The PDK used here is IHP SG13G2 with a modified .lib file: the timing, capacitance and power values were changed, while the .lef, .gds and wire RC files are unchanged. All results below are for the modified .lib, and differ from what the original PDK gives.

<file path="src/rtl/ts_pkg.sv">
// Shared constants and types for the timestamper serial link (transmitter and receiver).
// Frame: sync, channel, 4 timestamp bytes MSB first, XOR checksum of bytes 1..5.
package ts_pkg;
   localparam logic [7:0] TS_SYNC_BYTE   = 8'hA5;
   localparam int         TS_FRAME_BYTES = 7;
   localparam int         TS_TS_BYTES    = 4;
   localparam int         TS_CH_W        = 2;
   localparam int         TS_W           = 32;

   typedef enum logic [1:0] {P_HUNT, P_CHAN, P_TS, P_CSUM} parse_state_e;
   typedef enum logic [1:0] {B_IDLE, B_START, B_DATA, B_STOP} byte_state_e;

   typedef struct packed {
      logic [TS_CH_W-1:0] ch;
      logic [TS_W-1:0]    ts;
   } rec_t;
endpackage

</file>
<file path="src/rtl/ts_serial_rx_if.sv">
// Record handshake between the frame receiver and its consumer; a record moves on valid && ready.
// The master holds channel/timestamp stable while valid is high and ready is low.
interface ts_serial_rx_if;
   import ts_pkg::*;

   logic               rec_valid;
   logic               rec_ready;
   logic [TS_CH_W-1:0] rec_channel;
   logic [TS_W-1:0]    rec_timestamp;

   modport master (output rec_valid, output rec_channel, output rec_timestamp, input rec_ready);
   modport slave  (input rec_valid, input rec_channel, input rec_timestamp, output rec_ready);
endinterface

</file>
<file path="src/rtl/ts_uart_rx_byte.sv">
// 8N1 byte receiver with 2-flop input sync; byte_valid/byte_err pulse in the stop-bit sample cycle,
// which lands CLKS_PER_BIT/2 + 9*CLKS_PER_BIT cycles after the synced falling edge. No backpressure.
module ts_uart_rx_byte
   import ts_pkg::*;
#(
   parameter int CLKS_PER_BIT = 434
) (
   input  logic       clk,
   input  logic       rst,
   input  logic       serialin,
   output logic [7:0] byte_data,
   output logic       byte_valid,
   output logic       byte_err
);
   localparam int               CNT_W   = $clog2(CLKS_PER_BIT);
   localparam logic [CNT_W-1:0] HALF_M1 = CNT_W'(CLKS_PER_BIT / 2 - 1);
   localparam logic [CNT_W-1:0] FULL_M1 = CNT_W'(CLKS_PER_BIT - 1);

   logic             sync1_q, sync2_q;
   byte_state_e      state_q, state_d;
   logic [CNT_W-1:0] cnt_q, cnt_d;
   logic [2:0]       bit_q, bit_d;
   logic [7:0]       shift_q, shift_d;
   logic             brk_q, brk_d;

   always_ff @(posedge clk) begin
      if (rst) begin
         sync1_q <= 1'b1;
         sync2_q <= 1'b1;
         state_q <= B_IDLE;
         cnt_q   <= '0;
         bit_q   <= '0;
         shift_q <= '0;
         brk_q   <= 1'b0;
      end else begin
         sync1_q <= serialin;
         sync2_q <= sync1_q;
         state_q <= state_d;
         cnt_q   <= cnt_d;
         bit_q   <= bit_d;
         shift_q <= shift_d;
         brk_q   <= brk_d;
      end
   end

   always_comb begin
      state_d    = state_q;
      cnt_d      = cnt_q + CNT_W'(1);
      bit_d      = bit_q;
      shift_d    = shift_q;
      brk_d      = brk_q;
      byte_valid = 1'b0;
      byte_err   = 1'b0;
      unique case (state_q)
         B_IDLE: begin
            cnt_d = '0;
            if (!sync2_q) state_d = B_START;
         end
         B_START: begin
            if (cnt_q == HALF_M1) begin
               cnt_d   = '0;
               bit_d   = '0;
               state_d = sync2_q ? B_IDLE : B_DATA;
            end
         end
         B_DATA: begin
            if (cnt_q == FULL_M1) begin
               cnt_d   = '0;
               shift_d = {sync2_q, shift_q[7:1]};
               bit_d   = bit_q + 3'd1;
               if (bit_q == 3'd7) state_d = B_STOP;
            end
         end
         B_STOP: begin
            // After a bad stop bit, park here until the line returns to idle.
            if (brk_q) begin
               cnt_d = '0;
               if (sync2_q) begin
                  brk_d   = 1'b0;
                  state_d = B_IDLE;
               end
            end else if (cnt_q == FULL_M1) begin
               cnt_d = '0;
               if (sync2_q) begin
                  byte_valid = 1'b1;
                  state_d    = B_IDLE;
               end else begin
                  byte_err = 1'b1;
                  brk_d    = 1'b1;
               end
            end
         end
         default: state_d = B_IDLE;
      endcase
   end

   assign byte_data = shift_q;
endmodule

</file>
<file path="src/rtl/ts_serial_rx.sv">
// Timestamper frame receiver: validates 7-byte frames, emits {channel, timestamp} records.
// Record valid 1 cycle after the checksum byte; a full output register drops the frame and pulses err_overrun.
module ts_serial_rx
   import ts_pkg::*;
#(
   parameter int CLKS_PER_BIT = 434,
   parameter int TIMEOUT_CLKS = 8680
) (
   input  logic          clk,
   input  logic          rst,
   input  logic          serialin,
   ts_serial_rx_if.master rec,
   output logic          err_framing,
   output logic          err_checksum,
   output logic          err_overrun
);
   localparam int TO_W = $clog2(TIMEOUT_CLKS + 1);

   logic [7:0]   byte_data;
   logic         byte_valid, byte_err;
   parse_state_e pstate_q, pstate_d;
   logic [1:0]   ts_idx_q, ts_idx_d;
   logic [7:0]   csum_q, csum_d;
   rec_t         acc_q, acc_d;
   rec_t         rec_q, rec_d;
   logic         rec_vld_q, rec_vld_d;
   logic [TO_W-1:0] gap_q, gap_d;
   logic         timeout;

   ts_uart_rx_byte #(.CLKS_PER_BIT(CLKS_PER_BIT)) u_byte (
      .clk        (clk),
      .rst        (rst),
      .serialin   (serialin),
      .byte_data  (byte_data),
      .byte_valid (byte_valid),
      .byte_err   (byte_err)
   );

   always_ff @(posedge clk) begin
      if (rst) begin
         pstate_q  <= P_HUNT;
         ts_idx_q  <= '0;
         csum_q    <= '0;
         acc_q     <= '0;
         rec_q     <= '0;
         rec_vld_q <= 1'b0;
         gap_q     <= '0;
      end else begin
         pstate_q  <= pstate_d;
         ts_idx_q  <= ts_idx_d;
         csum_q    <= csum_d;
         acc_q     <= acc_d;
         rec_q     <= rec_d;
         rec_vld_q <= rec_vld_d;
         gap_q     <= gap_d;
      end
   end

   // gap_q counts cycles since the last byte_valid, so it reaches TIMEOUT_CLKS exactly that many cycles later.
   assign timeout = (pstate_q != P_HUNT) && (gap_q == TO_W'(TIMEOUT_CLKS));

   always_comb begin
      pstate_d     = pstate_q;
      ts_idx_d     = ts_idx_q;
      csum_d       = csum_q;
      acc_d        = acc_q;
      rec_d        = rec_q;
      rec_vld_d    = rec_vld_q && !rec.rec_ready;
      gap_d        = (pstate_q == P_HUNT) ? '0 : gap_q + TO_W'(1);
      err_framing  = 1'b0;
      err_checksum = 1'b0;
      err_overrun  = 1'b0;
      if (byte_err) begin
         err_framing = 1'b1;
         pstate_d    = P_HUNT;
         gap_d       = '0;
      end else if (byte_valid) begin
         gap_d = TO_W'(1);
         unique case (pstate_q)
            P_HUNT: if (byte_data == TS_SYNC_BYTE) pstate_d = P_CHAN;
            P_CHAN: begin
               if (byte_data[7:TS_CH_W] != '0) begin
                  err_framing = 1'b1;
                  pstate_d    = P_HUNT;
               end else begin
                  acc_d.ch = byte_data[TS_CH_W-1:0];
                  csum_d   = byte_data;
                  ts_idx_d = '0;
                  pstate_d = P_TS;
               end
            end
            P_TS: begin
               acc_d.ts = {acc_q.ts[TS_W-9:0], byte_data};
               csum_d   = csum_q ^ byte_data;
               ts_idx_d = ts_idx_q + 2'd1;
               if (ts_idx_q == 2'(TS_TS_BYTES - 1)) pstate_d = P_CSUM;
            end
            P_CSUM: begin
               pstate_d = P_HUNT;
               if (byte_data != csum_q) begin
                  err_checksum = 1'b1;
               end else if (!rec_vld_q || rec.rec_ready) begin
                  rec_d     = acc_q;
                  rec_vld_d = 1'b1;
               end else begin
                  err_overrun = 1'b1;
               end
            end
            default: pstate_d = P_HUNT;
         endcase
      end else if (timeout) begin
         err_framing = 1'b1;
         pstate_d    = P_HUNT;
         gap_d       = '0;
      end
   end

   assign rec.rec_valid     = rec_vld_q;
   assign rec.rec_channel   = rec_q.ch;
   assign rec.rec_timestamp = rec_q.ts;
endmodule

</file>
<file path="src/flat_wrapper.sv">
// flat-port wrapper written by rule: the top's interface ports become plain ports
module ts_serial_rx_flat import ts_pkg::*;
#(
   parameter int CLKS_PER_BIT = 434,
   parameter int TIMEOUT_CLKS = 8680
)
  (clk, rst, serialin, err_framing, err_checksum, err_overrun, rec_rec_valid, rec_rec_channel, rec_rec_timestamp, rec_rec_ready);
  ts_serial_rx_if rec_i ();
  input  logic clk;
  input  logic rst;
  input  logic serialin;
  output logic err_framing;
  output logic err_checksum;
  output logic err_overrun;
  output wire logic [$bits(rec_i.rec_valid)-1:0] rec_rec_valid;
  output wire logic [$bits(rec_i.rec_channel)-1:0] rec_rec_channel;
  output wire logic [$bits(rec_i.rec_timestamp)-1:0] rec_rec_timestamp;
  input wire logic [$bits(rec_i.rec_ready)-1:0] rec_rec_ready;
  assign rec_rec_valid = rec_i.rec_valid;
  assign rec_rec_channel = rec_i.rec_channel;
  assign rec_rec_timestamp = rec_i.rec_timestamp;
  assign rec_i.rec_ready = rec_rec_ready;
  ts_serial_rx #(.CLKS_PER_BIT(CLKS_PER_BIT), .TIMEOUT_CLKS(TIMEOUT_CLKS)) u_core (.clk(clk), .rst(rst), .serialin(serialin), .rec(rec_i), .err_framing(err_framing), .err_checksum(err_checksum), .err_overrun(err_overrun));
endmodule
</file>
<file path="config.mk">
export PLATFORM = ihp-sg13g2
export DESIGN_NAME = ts_serial_rx_flat
export DESIGN_NICKNAME = d
export VERILOG_FILES = /design/src/rtl/ts_pkg.sv /design/src/rtl/ts_serial_rx_if.sv /design/src/rtl/ts_uart_rx_byte.sv /design/src/rtl/ts_serial_rx.sv /design/src/flat_wrapper.sv
export SDC_FILE = /design/constraint.sdc
export NUM_CORES = 1
export LEC_CHECK = 0
export BUFFER_PORTS_ARGS = -buffer_cell sg13g2_buf_1
export CAP_MARGIN = 30
export CORE_MARGIN = 20
export CORE_UTILIZATION = 54
export CTS_CLUSTER_DIAMETER = 120
export DETAILED_ROUTE_END_ITERATION = 8
export HOLD_SLACK_MARGIN = 0.06
export LIB_FILES = /design/modified/sg13g2_stdcell_typ_1p20V_25C.lib
export PLACE_DENSITY = 0.87
export RECOVER_POWER = 100
export SETUP_SLACK_MARGIN = 0.2
export SLEW_MARGIN = 20
export SYNTH_ARGS = -nofsm -noshare
export SYNTH_HDL_FRONTEND = slang
export SYNTH_SLANG_ARGS = --single-unit
</file>
<file path="constraint.sdc">
create_clock -name clk -period 1.47 [get_ports clk]
set_input_delay 0.3675 -clock clk [delete_from_list [all_inputs] [get_ports clk]]
set_output_delay 0.3675 -clock clk [all_outputs]
set_load 0.05 [all_outputs]
</file>
<file path="ihp-sg13g2_excerpts/config.mk">
# From ihp-sg13g2/config.mk (excerpt)
# The design's config.mk overrides what is set with ?=.
export DONT_USE_CELLS += \
sg13g2_lgcp_1 \
sg13g2_sighold \
sg13g2_slgcp_1 \
sg13g2_dfrbp_2
export IO_PLACER_V ?= Metal2
export IO_PLACER_H ?= Metal3
export MIN_ROUTING_LAYER    ?= Metal2
export MAX_ROUTING_LAYER    ?= Metal5
</file>
<file path="ihp-sg13g2_excerpts/tech.lef">
# From ihp-sg13g2/lef/sg13g2_tech.lef (excerpt)
LAYER Metal1
  TYPE ROUTING ;
  DIRECTION HORIZONTAL ;
  PITCH 0.42 ;
  WIDTH 0.16 ;
END Metal1
LAYER Metal2
  TYPE ROUTING ;
  DIRECTION VERTICAL ;
  PITCH 0.48 ;
  WIDTH 0.20 ;
END Metal2
LAYER Metal3
  TYPE ROUTING ;
  DIRECTION HORIZONTAL ;
  PITCH 0.42 ;
  WIDTH 0.20 ;
END Metal3
LAYER Metal4
  TYPE ROUTING ;
  DIRECTION VERTICAL ;
  PITCH 0.48 ;
  WIDTH 0.20 ;
END Metal4
LAYER Metal5
  TYPE ROUTING ;
  DIRECTION HORIZONTAL ;
  PITCH 0.42 ;
  WIDTH 0.20 ;
END Metal5
# From ihp-sg13g2/lef/sg13g2_stdcell.lef (excerpt)
SITE CoreSite
  CLASS CORE ;
  SIZE 0.48 BY 3.78 ;
END CoreSite
</file>
<file path="ihp-sg13g2_excerpts/setRC.tcl">
# From ihp-sg13g2/setRC.tcl (excerpt)
# Resistance in kohm and capacitance in pF, per um of wire. Final timing uses extracted values instead.
set_layer_rc -layer Metal2 -resistance 2.53519E-03 -capacitance 1.69121E-04
set_layer_rc -layer Metal3 -resistance 1.54329E-03 -capacitance 1.82832E-04
set_layer_rc -layer Metal4 -resistance 6.31424E-04 -capacitance 1.66454E-04
set_layer_rc -layer Metal5 -resistance 6.84051E-04 -capacitance 8.57431E-05
set_wire_rc -signal -resistance 2.07259E-03 -capacitance 1.73072E-04
set_wire_rc -clock -resistance 2.48603E-03 -capacitance 1.44812E-04
</file>
<file path="ihp-sg13g2_excerpts/modified/cells.lib">
/* modified .lib (not the original values) */
/* Excerpt of the modified library that the flow read. It holds, for a selection of cell families,
   the type with the most instances after synthesis of run 1. It also covers part of the worst setup
   path after layout of run 1. Delay tables are given for some arcs of that path, cut to the rows
   and columns near its slews and loads. Where several tables fit an arc's edges, the slowest sets
   its delay; tables that set no delay on this path are left out. Further tables are examples, with
   their first few index points only. Everything else is left out. */
/* /design/modified/sg13g2_stdcell_typ_1p20V_25C.lib (modified) */
library (sg13g2_stdcell_typ_1p20V_25C) {
  delay_model : table_lookup;
  capacitive_load_unit (1,pf);
  leakage_power_unit : "1pW";
  time_unit : "1ns";
  voltage_unit : "1V";
  nom_voltage : 1.2;
  power_lut_template (POWER_7x7ds1) {
    variable_1 : input_transition_time;
    variable_2 : total_output_net_capacitance;
  }
  lu_table_template (TIMING_DELAY_7x7ds1) {
    variable_1 : input_net_transition;
    variable_2 : total_output_net_capacitance;
  }
  power_lut_template (passive_POWER_7x1ds1) {
    variable_1 : input_transition_time;
  }
  cell (sg13g2_a21o_1) {
    area : 12.7008;
    pin (X) {
      direction : "output";
      function : "((A1*A2)+B1)";
      timing () {
        related_pin : "B1";
        timing_sense : positive_unate;
        timing_type : combinational;
        when : "(A1 * !A2)";
        cell_rise (TIMING_DELAY_7x7ds1) {
          index_1 ("0.0966, 0.174");
          index_2 ("0.001, 0.0234");
          values ( \
            "0.119989, 0.21362", \
            "0.149316, 0.246167" \
          );
        }
      }
    }
    pin (A1) {
      direction : "input";
      capacitance : 0.00320674;
    }
    pin (A2) {
      direction : "input";
      capacitance : 0.00331266;
    }
    pin (B1) {
      direction : "input";
      capacitance : 0.00310532;
    }
  }
  cell (sg13g2_a21oi_1) {
    area : 9.072;
    cell_leakage_power : 152.254;
    pin (Y) {
      direction : "output";
      function : "!((A1*A2)+B1)";
    }
    pin (A1) {
      direction : "input";
      capacitance : 0.00355643;
    }
    pin (A2) {
      direction : "input";
      capacitance : 0.0035984;
    }
    pin (B1) {
      direction : "input";
      capacitance : 0.00339638;
    }
  }
  cell (sg13g2_a22oi_1) {
    area : 10.8486;
    pin (Y) {
      direction : "output";
      function : "!((A1*A2)+(B1*B2))";
      timing () {
        related_pin : "B2";
        timing_sense : negative_unate;
        timing_type : combinational;
        when : "(A1 * !A2)";
        cell_fall (TIMING_DELAY_7x7ds1) {
          index_1 ("0.0186, 0.0966, 0.174");
          index_2 ("0.001, 0.0234");
          values ( \
            "0.0477517, 0.177341", \
            "0.0825934, 0.235178", \
            "0.102367, 0.285007" \
          );
        }
      }
    }
    pin (A1) {
      direction : "input";
      capacitance : 0.00366226;
    }
    pin (A2) {
      direction : "input";
      capacitance : 0.00365291;
    }
    pin (B1) {
      direction : "input";
      capacitance : 0.00358469;
    }
    pin (B2) {
      direction : "input";
      capacitance : 0.00355816;
    }
  }
  cell (sg13g2_and2_1) {
    area : 9.072;
    cell_leakage_power : 202.287;
    pin (X) {
      direction : "output";
      function : "(A*B)";
      timing () {
        related_pin : "A";
        timing_sense : positive_unate;
        timing_type : combinational;
        cell_rise (TIMING_DELAY_7x7ds1) {
          index_1 ("0.0186, 0.0966, 0.174");
          index_2 ("0.001, 0.0234, 0.039");
          values ( \
            "0.0749162, 0.152643, 0.202027", \
            "0.111291, 0.190117, 0.239415", \
            "0.13516, 0.21492, 0.264474" \
          );
        }
      }
    }
    pin (A) {
      direction : "input";
      capacitance : 0.00282224;
    }
    pin (B) {
      direction : "input";
      capacitance : 0.00281509;
    }
  }
  cell (sg13g2_buf_1) {
    area : 7.2576;
    cell_leakage_power : 162.166;
    pin (X) {
      direction : "output";
      function : "A";
    }
    pin (A) {
      direction : "input";
      capacitance : 0.00301031;
    }
  }
  cell (sg13g2_buf_8) {
    area : 23.5872;
    pin (X) {
      direction : "output";
      function : "A";
      timing () {
        related_pin : "A";
        timing_sense : positive_unate;
        timing_type : combinational;
        cell_fall (TIMING_DELAY_7x7ds1) {
          index_1 ("0.0186, 0.0966");
          index_2 ("0.001, 0.1872");
          values ( \
            "0.0485414, 0.0990097", \
            "0.0771525, 0.128552" \
          );
        }
      }
    }
    pin (A) {
      direction : "input";
      capacitance : 0.0113925;
    }
  }
  cell (sg13g2_dfrbpq_1) {
    area : 48.9888;
    cell_leakage_power : 816.826;
    pin (Q) {
      direction : "output";
      function : "IQ";
      timing () {
        related_pin : "CLK";
        timing_sense : non_unate;
        timing_type : rising_edge;
        cell_rise (TIMING_DELAY_7x7ds1) {
          index_1 ("0.0186, 0.0966");
          index_2 ("0.001, 0.0234");
          values ( \
            "0.209458, 0.296885", \
            "0.259803, 0.348001" \
          );
        }
      }
    }
    pin (CLK) {
      direction : "input";
      capacitance : 0.00318513;
      internal_power () {
        rise_power (passive_POWER_7x1ds1) {
          index_1 ("0.0186, 0.0966");
          values ( \
            "0.00773276, 0.00746235" \
          );
        }
      }
    }
    pin (D) {
      direction : "input";
      capacitance : 0.00163256;
    }
    pin (RESET_B) {
      direction : "input";
      capacitance : 0.00584966;
    }
    ff (IQ,IQN) {
      clear : "RESET_B'";
      clocked_on : "CLK";
      next_state : "D";
    }
  }
  cell (sg13g2_inv_1) {
    area : 5.4432;
    cell_leakage_power : 154.988;
    pin (Y) {
      direction : "output";
      function : "!(A)";
      timing () {
        related_pin : "A";
        timing_sense : negative_unate;
        timing_type : combinational;
        cell_rise (TIMING_DELAY_7x7ds1) {
          index_1 ("0.0186, 0.0966, 0.174");
          index_2 ("0.001, 0.0234, 0.039");
          values ( \
            "0.0187139, 0.0772562, 0.116605", \
            "0.0362484, 0.115915, 0.156831", \
            "0.045008, 0.146537, 0.192226" \
          );
        }
      }
    }
    pin (A) {
      direction : "input";
      capacitance : 0.00278143;
    }
  }
  cell (sg13g2_mux2_1) {
    area : 18.144;
    cell_leakage_power : 477.898;
    pin (X) {
      direction : "output";
      function : "(!S*A0)+(S*A1)";
      timing () {
        related_pin : "A0";
        timing_sense : positive_unate;
        timing_type : combinational;
        cell_rise (TIMING_DELAY_7x7ds1) {
          index_1 ("0.0186, 0.0966");
          index_2 ("0.001, 0.0234, 0.039");
          values ( \
            "0.107312, 0.203237, 0.263532", \
            "0.155551, 0.251927, 0.312353" \
          );
        }
      }
    }
    pin (A0) {
      direction : "input";
      capacitance : 0.00397619;
    }
    pin (A1) {
      direction : "input";
      capacitance : 0.00412499;
    }
    pin (S) {
      direction : "input";
      capacitance : 0.00722194;
    }
  }
  cell (sg13g2_nand2_1) {
    area : 7.2576;
    cell_leakage_power : 231.55;
    pin (Y) {
      direction : "output";
      function : "!(A*B)";
      internal_power () {
        related_pin : "B";
        rise_power (POWER_7x7ds1) {
          index_1 ("0.0186, 0.0966");
          index_2 ("0.001, 0.0234, 0.039");
          values ( \
            "0.00172634, 0.00185691, 0.00183506", \
            "0.00159133, 0.00173643, 0.00174103" \
          );
        }
      }
    }
    pin (A) {
      direction : "input";
      capacitance : 0.0032611;
    }
    pin (B) {
      direction : "input";
      capacitance : 0.00336528;
    }
  }
  cell (sg13g2_nand3b_1) {
    area : 12.7008;
    pin (Y) {
      direction : "output";
      function : "!(!A_N*B*C)";
      timing () {
        related_pin : "C";
        timing_sense : negative_unate;
        timing_type : combinational;
        cell_fall (TIMING_DELAY_7x7ds1) {
          index_1 ("0.0186, 0.0966");
          index_2 ("0.001, 0.0234");
          values ( \
            "0.057223, 0.186495", \
            "0.0809606, 0.215603" \
          );
        }
      }
    }
    pin (A_N) {
      direction : "input";
      capacitance : 0.00251149;
    }
    pin (B) {
      direction : "input";
      capacitance : 0.00335959;
    }
    pin (C) {
      direction : "input";
      capacitance : 0.00337852;
    }
  }
  cell (sg13g2_nor2b_1) {
    area : 9.072;
    cell_leakage_power : 183.664;
    pin (Y) {
      direction : "output";
      function : "!(A+!B_N)";
      internal_power () {
        related_pin : "B_N";
        rise_power (POWER_7x7ds1) {
          index_1 ("0.0186, 0.0966, 0.174");
          index_2 ("0.001, 0.0234");
          values ( \
            "0.00323072, 0.00335457", \
            "0.00315695, 0.00331547", \
            "0.00313226, 0.00327786" \
          );
        }
      }
    }
    pin (A) {
      direction : "input";
      capacitance : 0.00374205;
    }
    pin (B_N) {
      direction : "input";
      capacitance : 0.00290039;
    }
  }
  cell (sg13g2_nor4_2) {
    area : 21.7728;
    pin (Y) {
      direction : "output";
      function : "!(A+B+C+D)";
      timing () {
        related_pin : "B";
        timing_sense : negative_unate;
        timing_type : combinational;
        cell_rise (TIMING_DELAY_7x7ds1) {
          index_1 ("0.0186, 0.0966, 0.174");
          index_2 ("0.001, 0.0468");
          values ( \
            "0.0829936, 0.297343", \
            "0.102782, 0.318168", \
            "0.115662, 0.334731" \
          );
        }
      }
    }
    pin (A) {
      direction : "input";
      capacitance : 0.00737137;
    }
    pin (B) {
      direction : "input";
      capacitance : 0.00731796;
    }
    pin (C) {
      direction : "input";
      capacitance : 0.00726024;
    }
    pin (D) {
      direction : "input";
      capacitance : 0.00708348;
    }
  }
  cell (sg13g2_o21ai_1) {
    area : 9.072;
    cell_leakage_power : 227.952;
    pin (Y) {
      direction : "output";
      function : "!((A1+A2)*B1)";
      timing () {
        related_pin : "A1";
        timing_sense : negative_unate;
        timing_type : combinational;
        cell_rise (TIMING_DELAY_7x7ds1) {
          index_1 ("0.0186, 0.0966, 0.174");
          index_2 ("0.001, 0.0234, 0.039");
          values ( \
            "0.0481259, 0.161011, 0.238308", \
            "0.0686508, 0.184343, 0.261844", \
            "0.0819965, 0.204311, 0.282095" \
          );
        }
      }
    }
    pin (A1) {
      direction : "input";
      capacitance : 0.00488875;
    }
    pin (A2) {
      direction : "input";
      capacitance : 0.00484387;
    }
    pin (B1) {
      direction : "input";
      capacitance : 0.00465396;
    }
  }
  cell (sg13g2_or2_1) {
    area : 9.072;
    cell_leakage_power : 242.428;
    pin (X) {
      direction : "output";
      function : "(A+B)";
      timing () {
        related_pin : "A";
        timing_sense : positive_unate;
        timing_type : combinational;
        cell_fall (TIMING_DELAY_7x7ds1) {
          index_1 ("0.0966, 0.174, 0.3294");
          index_2 ("0.001, 0.0234");
          values ( \
            "0.164819, 0.253203", \
            "0.192503, 0.28316", \
            "0.232652, 0.327922" \
          );
        }
      }
    }
    pin (A) {
      direction : "input";
      capacitance : 0.00274031;
    }
    pin (B) {
      direction : "input";
      capacitance : 0.0025498;
    }
  }
  cell (sg13g2_tiehi) {
    area : 7.2576;
    cell_leakage_power : 166.069;
    pin (L_HI) {
      direction : "output";
      function : "1";
    }
  }
  cell (sg13g2_xnor2_1) {
    area : 14.5152;
    cell_leakage_power : 412.906;
    pin (Y) {
      direction : "output";
      function : "!(A^B)";
      timing () {
        related_pin : "A";
        timing_sense : non_unate;
        timing_type : combinational;
        cell_rise (TIMING_DELAY_7x7ds1) {
          index_1 ("0.0186, 0.0966, 0.174");
          index_2 ("0.001, 0.0234, 0.039");
          values ( \
            "0.0641874, 0.21997, 0.326089", \
            "0.0966866, 0.257928, 0.364477", \
            "0.116876, 0.290713, 0.398183" \
          );
        }
      }
    }
    pin (A) {
      direction : "input";
      capacitance : 0.0059591;
    }
    pin (B) {
      direction : "input";
      capacitance : 0.00539361;
    }
  }
}
</file>
Results with the modified .lib:
# After elaboration in Yosys (flattened, before gate mapping)
# Cells that the tools add are included.
dict set report word_totals {
  ff_bits 120
  inputBits 4
  output_inout_bits 38
  elab_cells 125
}
dict set report classes {
  addsub 4
  eq_ne 21
  mux 57
  bitwise_logic 4
  reduce_logical 22
}
# op count
set ops {}
lappend ops {{$pmux W9 S4} 1}
lappend ops {{$mux W1} 31}
lappend ops {{$mux W2} 14}
lappend ops {{$mux W9} 3}
lappend ops {{$pmux W2 S4} 2}
lappend ops {{$pmux W8 S2} 1}
lappend ops {{$add A14 B1 Y14 const B} 1}
lappend ops {{$eq A14 B14 Y1 const B} 1}
lappend ops {{$eq A2 B2 Y1 const B} 5}
lappend ops {{$ne A2 B2 Y1 const B} 5}
lappend ops {{$reduce_and A5 Y1} 2}
lappend ops {{$add A9 B1 Y9 const B} 1}
lappend ops {{$eq A9 B8 Y1 const B} 1}
lappend ops {{$eq A9 B9 Y1 const B} 1}
lappend ops {{$ne A3 B3 Y1 const B} 3}
lappend ops {{$reduce_and A3 Y1} 3}
lappend ops {{$eq A8 B8 Y1 const B} 1}
lappend ops {{$mux W8} 1}
lappend ops {{$ne A8 B8 Y1} 1}
lappend ops {{$reduce_and A4 Y1} 2}
lappend ops {{$reduce_bool A2 Y1} 4}
lappend ops {{$xor A8 B8 Y8} 1}
lappend ops {{$mux W3} 2}
lappend ops {{$pmux W3 S2} 1}
lappend ops {{other kinds (14)} 20}

# Longest topological paths before layout
# Gate-level depths: netlist of run 1.
dict set report logic_depth {
  ltp_word 7
  depth_mapped 9
  ltp_nobuf 5
}

# Hierarchy
# From an unflattened synthesis of run 1, not the netlist that was laid out.
dict set report hier_totals {
  cells_unflattened 585
  hier_area_um2 10465.5
}
# module n_inst cells_each area_per_inst_um2 seq_area_each_um2
set by_module_without_submodules {}
lappend by_module_without_submodules {ts_serial_rx 1 437 8083.2 4653.9}
lappend by_module_without_submodules {ts_uart_rx_byte 1 148 2382.3 1224.7}

# Worst setup path after synthesis of run 1
# OpenSTA, ideal clock, no wires.
dict set report synth_timing {
  kind {register to output}
  start {reg u_core.gap_q[6]}
  end {out err_framing}
  t_arrival_ns 1.327
  t_required_ns 1.102
  slack_ns -0.225
  stages_incl_launch_ff 7
  path_buffers 1
  cell_sequence {dfrbpq_1 > nand3_1 > nor4_1 > nand4_1 > buf_1 > a21o_1 > a22oi_1}
}
dict set report synth_between {
  elab_chain_cells 5
}
# item line_no
set synth_rtl {}
lappend synth_rtl {{start: declaration} ts_serial_rx.sv:27} ;# logic [TO_W-1:0] gap_q, gap_d;
lappend synth_rtl {{start signal: assignment} ts_serial_rx.sv:55} ;# gap_q <= gap_d;
lappend synth_rtl {{$eq A14 B14 Y1} ts_serial_rx.sv:60} ;# assign timeout = (pstate_q != P_HUNT) && (gap_q == TO_W'(TIMEOUT_CLKS));
lappend synth_rtl {{$logic_and A1 B1 Y1} ts_serial_rx.sv:60}
lappend synth_rtl {{$mux W1} ts_serial_rx.sv:111} ;# end else if (timeout) begin
lappend synth_rtl {{$mux W1} ts_serial_rx.sv:77} ;# end else if (byte_valid) begin
lappend synth_rtl {{$mux W1} ts_serial_rx.sv:73} ;# if (byte_err) begin
lappend synth_rtl {{end: declaration} flat_wrapper.sv:12} ;# output logic err_framing;
# Every way passes these cells.

# Worst setup path after layout of run 1
dict set report layout_timing {
  start {reg u_core.u_byte.state_q[1]}
  end {out err_framing}
}
dict set report layout_between {
  elab_chain_cells 4
  word_cells_on_any_way 5
  cone_classes {1 x eq/ne; 4 x mux}
}
# item line_no
set layout_rtl {}
lappend layout_rtl {{start: declaration} ts_uart_rx_byte.sv:20} ;# byte_state_e state_q, state_d;
lappend layout_rtl {{start signal: assignment} ts_uart_rx_byte.sv:38} ;# state_q <= state_d;
lappend layout_rtl {{$eq A2 B2 Y1 *} ts_uart_rx_byte.sv:54} ;# unique case (state_q)
lappend layout_rtl {{$mux W1} ts_uart_rx_byte.sv:54}
lappend layout_rtl {{$mux W1} ts_serial_rx.sv:77}
lappend layout_rtl {{$mux W1 *} ts_serial_rx.sv:73}
# Every way passes the cells marked *; elsewhere a longest branch is shown, timed or not.

# Cells and area after synthesis of run 1, for the excerpt's cell types
# cell count area_um2
set synth_cells_by_type {}
lappend synth_cells_by_type {dfrbpq_1 120 5878.7}
lappend synth_cells_by_type {nand2_1 100 725.8}
lappend synth_cells_by_type {nor2b_1 77 698.5}
lappend synth_cells_by_type {a21oi_1 64 580.6}
lappend synth_cells_by_type {mux2_1 36 653.2}
lappend synth_cells_by_type {buf_1 31 225.0}
lappend synth_cells_by_type {xnor2_1 18 261.3}
lappend synth_cells_by_type {inv_1 16 87.1}
lappend synth_cells_by_type {o21ai_1 10 90.7}
lappend synth_cells_by_type {and2_1 9 81.6}
lappend synth_cells_by_type {or2_1 6 54.4}
lappend synth_cells_by_type {a21o_1 5 63.5}
lappend synth_cells_by_type {buf_8 4 94.3}
lappend synth_cells_by_type {nor4_2 4 87.1}
lappend synth_cells_by_type {a22oi_1 3 32.5}
lappend synth_cells_by_type {nand3b_1 2 25.4}
lappend synth_cells_by_type {tiehi 1 7.3}
lappend synth_cells_by_type {{other types (16)} 128 1311.8}
lappend synth_cells_by_type {total 634 10958.9}

# Worst setup path after layout of run 1, arc by arc
# Extracted parasitics: loads include the wires, and delays are computed at the effective capacitance, not at the whole load.
dict set report layout_path_start {
  kind {register to output}
  launch_clk_at_ns 0.3020
}
# cell pins edge_in_out wire_delay_in_ns in_slew_ns load_cap_pF cell_delay_ns t_out_ns
set layout_path_arcs {}
lappend layout_path_arcs {dfrbpq_1 {CLK to Q} {rise to rise} 0.0000 0.0173 0.0116 0.2500 0.5520}
lappend layout_path_arcs {nand3b_1 {C to Y} {rise to fall} 0.0001 0.0754 0.0123 0.1418 0.6939}
lappend layout_path_arcs {or2_1 {A to X} {fall to fall} 0.0002 0.1191 0.0226 0.2586 0.9527}
lappend layout_path_arcs {nor4_2 {B to Y} {fall to rise} 0.0003 0.1166 0.0122 0.1590 1.1120}
lappend layout_path_arcs {a21o_1 {B1 to X} {rise to rise} 0.0002 0.1273 0.0040 0.1444 1.2566}
lappend layout_path_arcs {a22oi_1 {B2 to Y} {rise to fall} 0.0000 0.0454 0.0055 0.0873 1.3440}
lappend layout_path_arcs {buf_2 {A to X} {fall to fall} 0.0001 0.0929 0.0144 0.0877 1.4317}
lappend layout_path_arcs {buf_8 {A to X} {fall to fall} 0.0002 0.0277 0.0525 0.0655 1.4974}
dict set report layout_capture {
  t_arrival_ns 1.4981
  t_required_ns 1.1025
  slack_ns -0.3956
}

Results with the modified .lib:
==> results.py, run 1 <==
metrics = {
    "finish": {
        "area_delta_synth_final_pct": 50.2,
        "final_util_pct": 85.1,
        "multiInputGateArea_um2": 5170,
        "num_antenna_cells": 0,
        "n_fill_cell": 556,
        "layout-drive-gt1-share_pct": 29.4,
        "final_area_um2": 16500,
        "final-instance-count-excl-fill": 1007,
        "fin_nets": 1003,
        "final-seq-area_um2": 5910,
    },
    "timing": {
        "skew_ns": 0.00801,
        "setup_tns_ns": -20.74,
        "fanout_violations": 1,
        "fin_crit_sh_pct": 127,
        "tightestPinTransition_ns": 0.273,
        "setup_viol": 106,
        "max_slew_margin_pct": 89.1,
        "finalWorstSetupSlack_ns": -0.396,
        "hold_violations": 0,
        "drv_slew": 0,
        "hold_slack_ns": 0.268,
        "period_minus_slack_ns": 1.87,
        "fmax_ghz": 0.536,
        "grt_setup_unrepaired": "yes",
    },
    "clock_tree": {
        "htree_num_levels": 5,
        "cts_made_buffers": 49,
        "cts_buffer_depth": 3,
        "clk_latency_ns": 0.31,
        "cts_tree": "built",
        "holdBufCountCts": 0,
        "clock-sinks": 120,
        "clk_pin_slew_ns": 0.02,
        "cts-root-buf": "buf_8",
    },
    "floorplan": {
        "die_area_um2": 33300,
        "num_tap_cells": 0,
        "floorplan.initialDensity_pct": 56.7,
        "die_w_um": 182,
        "die_h_um": 182,
        "rows": 36,
        "core_um2": 19300,
        "io-pin-count": 42,
    },
    "synth": {
        "ys.flop_type": "dfrbpq_1",
        "synth.avg_cell_area_um2": 17.3,
        "ys_warn_count": 1,
        "synth_area_um2": 11000,
        "ys_top_cells_by_area": "dfrbpq_1 54%, nand2_1 6.6%, nor2b_1 6.4%, mux2_1 6.0%, a21oi_1 5.3%",
        "seq_area_frac_synth_pct": 53.6,
        "synth.ff_latch_count": 120,
        "ys_top_cells_by_count": "120 x dfrbpq_1, 100 x nand2_1, 77 x nor2b_1",
        "synth_cell_types": 33,
        "synth_most_common_cell": "dfrbpq_1",
        "syn_inst": 634,
        "synth_top_area_share_pct": 53.6,
        "synth_top_cell_by_area": "dfrbpq_1",
    },
    "detailed_routing": {
        "via_count": 6250,
        "viasPerCell": 6.21,
        "drtPass1Iterations": 5,
        "post-route-drc-count": 0,
        "drt_wl_total_mm": 30.0,
        "drt_iter0_drc": 505,
        "ant_nets": 0,
        "wl_per_cell_um": 29.8,
    },
    "global_route": {
        "grt_max_degree": 17,
        "grt.total_usage_pct": 10.9,
        "grt_pass1_vias": 5776,
        "grt.overflow.total": 0,
        "antenna_found_initial": 0,
        "grt_pass1_wl_mm": 41.4,
    },
    "worst_setup_path": {
        "crit_fanout": 2,
        "ff2ff_path_depth": 12,
        "worstPathArrival_ns": 1.50,
        "critPathMaxStageDelay_ns": 0.26,
        "crit_family": "simple AND/OR/NAND/NOR gates",
        "cp.depth": 7,
        "endpoint_kind": "output pin",
        "crit_type": "flop to output pin",
        "worst_ep_required_time_ns": 1.10,
        "crit_path_start_kind": "flop",
        "r2r_start": "u_core.u_byte.state_q[1]$_SDFFE_PP0P_",
        "ff2ff_setup_slack_ns": -0.38,
        "path_cells": "nand3b_1 > or2_1 > nor4_2 > a21o_1 > a22oi_1 > buf_2 > buf_8",
        "reg2reg_to": "u_core.rec.rec_timestamp[24]$_SDFFE_PP0P_",
        "path_buf_inv": 2,
        "cp_slowest_cell": "or2_1",
    },
    "outcome": {
        "status": "finished, violations left",
        "violations": "max-fanout violations, negative setup slack",
    },
    "placement": {
        "dpl_cell_area_um2": 12800,
        "dp_hpwl_mm": 15.4,
        "finalWeightedCongestion": 0.494,
        "port_buffers": 41,
        "dp_cells": 858,
    },
    "pwr": {
        "leakage_uw": 0.714,
        "peakVddDrop_uv": 17700,
        "powerDensity_nw_per_um2": 479,
    },
    "flow_run": {
        "maxCapViolCount": 0,
    },
    "hold_path": {
        "holdPathEnd": "u_core.u_byte.sync1_q$_SDFF_PP1_",
        "hold_path_depth": 2,
        "hold_start": "serialin",
        "hold_class": "primary input to flop",
    },
}
## sequential cells by signal, indices dropped and copies added, names as in the netlist
name / flops
u_core.u_byte.cnt_q: 9
u_core.pstate_q: 2
u_core.u_byte.sync2_q: 1
u_core.u_byte.brk_q: 1
u_core.gap_q: 14
u_core.u_byte.bit_q: 3
u_core.u_byte.byte_data: 8
u_core.ts_idx_q: 2
u_core.rec.rec_valid: 1
u_core.csum_q: 8
u_core.u_byte.sync1_q: 1
u_core.rec.rec_timestamp: 32
u_core.rec.rec_channel: 2
u_core.acc_q: 34
u_core.u_byte.state_q: 2
## cell usage in the layout (no fill, tap or decap), types with 17 or more instances in the layout
cell / synthesis / layout
buf_2: 4 / 38
nand2_2: 0 / 44
xnor2_1: 18 / 18
dfrbpq_1: 120 / 102
inv_1: 16 / 18
nor2_1: 33 / 19
tiehi: 1 / 120
nand3_1: 17 / 17
dfrbpq_2: 0 / 18
mux2_1: 36 / 36
nor2b_1: 77 / 73
buf_16: 0 / 29
buf_8: 4 / 62
buf_1: 31 / 155
nand2_1: 100 / 56
a21oi_2: 0 / 56
## metrics by stage
| step | worst slack [ns] | power, µW |
|---|---|---|
| 2_1_floorplan | -0.193 | 3200 |
| 4_1_cts | -0.301 | 7810 |
| 5_1_grt | -0.488 | 8050 |
| 6_report | -0.396 | 7880 |
| 3_3_place_gp | -0.00283 | 3220 |
| 3_5_place_dp | -0.0632 | 3220 |
## area by class of cell
class / instances / share of cell area [%]
flip-flops and latches: 120 / 35.9
multi-input cells: 454 / 31.4
repair buffers: 238 / 17.2
clock buffers: 57 / 9.58
tie cells: 120 / 5.29
inverters: 16 / 0.529
clock inverters: 2 / 0.0661
## cells by family (layout without fill, tap and decap cells)
| kind of cell | count (synthesis) | after routing | synth area share [%] |
|---|---|---|---|
| and+or+nand+nor | 303 | 303 | 24.4 |
| other | 1 | 120 | 0.0662 |
| muxes | 36 | 36 | 5.96 |
| DFF | 120 | 120 | 53.6 |
| AOI/OAI and AO/OA | 86 | 86 | 7.53 |
| buffers and inverters | 59 | 313 | 4.57 |
| xor gates and xnor gates | 29 | 29 | 3.84 |
## per-layer routing
metal	share of wire, %	global-route usage (%)	vias up	routed length, µm
Metal3	31	12.4	519	9240
Metal5	0.12	0	-	36
Metal4	14	1.12	5	4270
Metal1	-	-	2855	-
Metal2	55	32.7	2871	16500
## where the power goes
group,internal [µW],switching (µW)
Clock,3030,1610
Combinational,18.4,117
Sequential,3100,1.15
## worst max path at each step
stage,startpoint,end
5_1_grt,u_core.u_byte.state_q[1]$_SDFFE_PP0P_,err_framing
6_report,u_core.u_byte.state_q[1]$_SDFFE_PP0P_,err_framing
4_1_cts,u_core.gap_q[7]$_SDFF_PP0_,err_framing
2_1_floorplan,u_core.u_byte.state_q[0]$_SDFFE_PP0P_,err_framing
3_5_place_dp,u_core.gap_q[8]$_SDFF_PP0_,err_framing
3_3_place_gp,u_core.gap_q[8]$_SDFF_PP0_,err_framing
## what timing repair did
action,CTS,global route
cloned,0,0
setup buffers,54,36
resized for setup,127,114
endpoints found under the setup margin,112,120
pin swaps,49,58
Power figures use the tool's default switching activity.
==> inputs of run 2 (changes only) <==
- ABC_AREA: default -> 1
Results with the modified .lib:
==> results.py, run 2 <==
metrics = {
    "outcome": {
        "status": "finished, violations left",
        "violations": "max-fanout violations, negative setup slack",
    },
    "clock_tree": {
        "cts_made_buffers": 49,
        "clk_pin_slew_ns": 0.02,
        "holdBufCountCts": 0,
        "htree_num_levels": 5,
        "cts_tree": "built",
        "cts-root-buf": "buf_8",
        "cts_buffer_depth": 3,
        "clock-sinks": 120,
        "clk_latency_ns": 0.32,
    },
    "detailed_routing": {
        "post-route-drc-count": 0,
        "drt_wl_total_mm": 35.4,
        "drtPass1Iterations": 5,
        "via_count": 6851,
        "viasPerCell": 6.92,
        "drt_iter0_drc": 737,
        "wl_per_cell_um": 35.7,
        "ant_nets": 0,
    },
    "timing": {
        "fmax_ghz": 0.535,
        "grt_setup_unrepaired": "yes",
        "hold_violations": 0,
        "fin_crit_sh_pct": 127,
        "setup_viol": 88,
        "max_slew_margin_pct": 88.0,
        "drv_slew": 0,
        "period_minus_slack_ns": 1.87,
        "fanout_violations": 1,
        "skew_ns": 0.0198,
        "finalWorstSetupSlack_ns": -0.399,
        "tightestPinTransition_ns": 0.302,
    },
    "pwr": {
        "powerDensity_nw_per_um2": 506,
        "peakVddDrop_uv": 5010,
        "leakage_uw": 0.793,
    },
    "finish": {
        "area_delta_synth_final_pct": 49.3,
        "final_util_pct": 83.4,
        "largest_reg_flops": 34,
        "largest-register": "u_core.acc_q",
        "layout_common_cells": "121 x buf_1, 120 x tiehi, 107 x dfrbpq_1, 72 x nor3_2, 66 x inv_1",
        "layout-drive-gt1-share_pct": 32.9,
        "num_antenna_cells": 0,
        "final-instance-count-excl-fill": 990,
        "fin_nets": 987,
        "n_fill_cell": 510,
        "layout_commonest_cell": "buf_1",
    },
    "synth": {
        "syn_inst": 654,
        "synth.ff_latch_count": 120,
        "synth_top_cell_by_area": "dfrbpq_1",
        "ys_top_cells_by_area": "dfrbpq_1 55%, nor3_1 7.2%, nor2_1 5.6%, nor3_2 5.4%, o21ai_1 4.9%",
        "seq_area_frac_synth_pct": 55.2,
        "synth.avg_cell_area_um2": 16.3,
        "ys_warn_count": 1,
        "synth_top_area_share_pct": 55.2,
        "synth_most_common_cell": "dfrbpq_1",
        "synth_area_um2": 10600,
        "ys.flop_type": "dfrbpq_1",
        "ys_top_cells_by_count": "120 x dfrbpq_1, 84 x nor3_1, 82 x nor2_1",
        "synth_cell_types": 25,
    },
    "floorplan": {
        "die_area_um2": 32600,
        "core_um2": 19100,
        "die_w_um": 180,
        "die_h_um": 180,
        "num_tap_cells": 0,
        "io-pin-count": 42,
        "floorplan.initialDensity_pct": 55.8,
        "rows": 36,
    },
    "placement": {
        "finalWeightedCongestion": 0.496,
        "dp_cells": 858,
        "dp_hpwl_mm": 13.6,
        "port_buffers": 41,
    },
    "worst_setup_path": {
        "worstPathArrival_ns": 1.50,
        "ff2ff_setup_slack_ns": -0.30,
        "critPathMaxStageDelay_ns": 0.26,
        "crit_fanout": 2,
        "r2r_start": "u_core.u_byte.cnt_q[5]$_SDFF_PP0_",
        "startpoint": "u_core.u_byte.cnt_q[5]$_SDFF_PP0_",
        "cp_slowest_cell": "dfrbpq_1",
        "crit_type": "flop to output pin",
        "crit_path_start_kind": "flop",
        "path_common_cell": "nor2_2",
        "worst_ep_required_time_ns": 1.10,
        "endpoint_kind": "output pin",
        "path_cells": "nand2_1 > nor3_2 > nand3_1 > buf_2 > nor2_2 > inv_4 > nor2_2 > nand3_1 > buf_4 > nor2_2 > buf_8",
    },
    "flow_run": {
        "maxCapViolCount": 0,
    },
    "hold_path": {
        "hold_class": "primary input to flop",
        "hold_start": "serialin",
    },
    "global_route": {
        "grt_pass1_wl_mm": 43.0,
        "grt.total_usage_pct": 11.6,
        "grt.overflow.total": 0,
        "grt_pass1_vias": 5827,
        "antenna_found_initial": 0,
        "grt_max_degree": 17,
    },
}
## run 2: cell types whose count changed in the layout (fill, tap and decap cells not counted), moves of 16 or more
cell | before | now
nor2_1 | 19 | 55
nor3_1 | 6 | 47
buf_1 | 155 | 121
nand2_1 | 56 | 23
nor2_2 | 15 | 61
a21oi_2 | 56 | 24
inv_1 | 18 | 66
mux2_1 | 36 | 0
a21oi_1 | 8 | 24
nand2_2 | 44 | 9
nor3_2 | 7 | 72
nor2b_1 | 73 | 7
o21ai_1 | 10 | 57
## run 2: final timing paths
| path | endpoint | cells past startpoint |
|---|---|---|
| min reg2reg | u_core.u_byte.sync2_q$_SDFF_PP1_ | 2 |
| min | u_core.u_byte.sync1_q$_SDFF_PP1_ | 3 |
| max | err_overrun | 11 |
| max reg2reg | u_core.rec.rec_timestamp[11]$_SDFFE_PP0P_ | 16 |
## run 2: metal layers
| metal | routed length [µm] | global-route usage [%] |
|---|---|---|
| Metal3 | 12500 | 13.9 |
| Metal2 | 16100 | 32.9 |
| Metal5 | 144 | 0 |
| Metal4 | 6580 | 2.44 |
## run 2: kinds of logic (layout without fill, tap and decap cells)
family	count (synthesis)	in the layout	share of synthesized area (%)
other	1	120	0.0682
buffers and inverters	111	328	6.99
and+or+nand+nor	305	305	27.2
DFF	120	120	55.2
AOI/OAI and AO/OA	106	106	9.06
xor gates and xnor gates	11	11	1.50
## run 2: what timing repair did
action | CTS | global route
setup buffers | 37 | 37
setup endpoints to repair | 99 | 117
hold endpoints to repair | 0 | 0
cloned | 0 | 0
gates resized for setup | 107 | 128
pin swaps | 25 | 44
## run 2: worst max-delay path, delay by kind of cell, from the launching register on
family | cells | cell delay [ns]
simple gates | 7 | 0.63
buf+inv | 4 | 0.31
flops | 1 | 0.26
## run 2: where the power goes
part | internal (µW) | switching [µW]
clock | 3030 | 1680
combinational | 43.6 | 170
sequential | 3110 | 5.64
total | 6180 | 1850
## run 2: through the flow
step                area [µm²]  total power, µW  setup slack (ns)  hold slack [ns]  TNS [ns]
floorplan                11600             3240            0.0289            0.314         0
detailed placement       12300             3270          -0.00820            0.323   -0.0173
finish                   15900             8040            -0.399            0.224    -12.38
CTS                      15000             7870            -0.230            0.221     -1.44
global route             15900             8210            -0.421            0.229    -13.48
global placement         12300             3270            0.0489            0.318         0
## run 2: area by class of cell
type,instances,area (µm²),share of cell area (%)
inverter,76,445,2.80
multi-input combinational,422,4570,28.7
clock inverter,1,5.44,0.0342
timing repair buffer,194,2530,15.9
sequential,120,5900,37.1
tie,120,871,5.48
clock buffer,57,1580,9.92
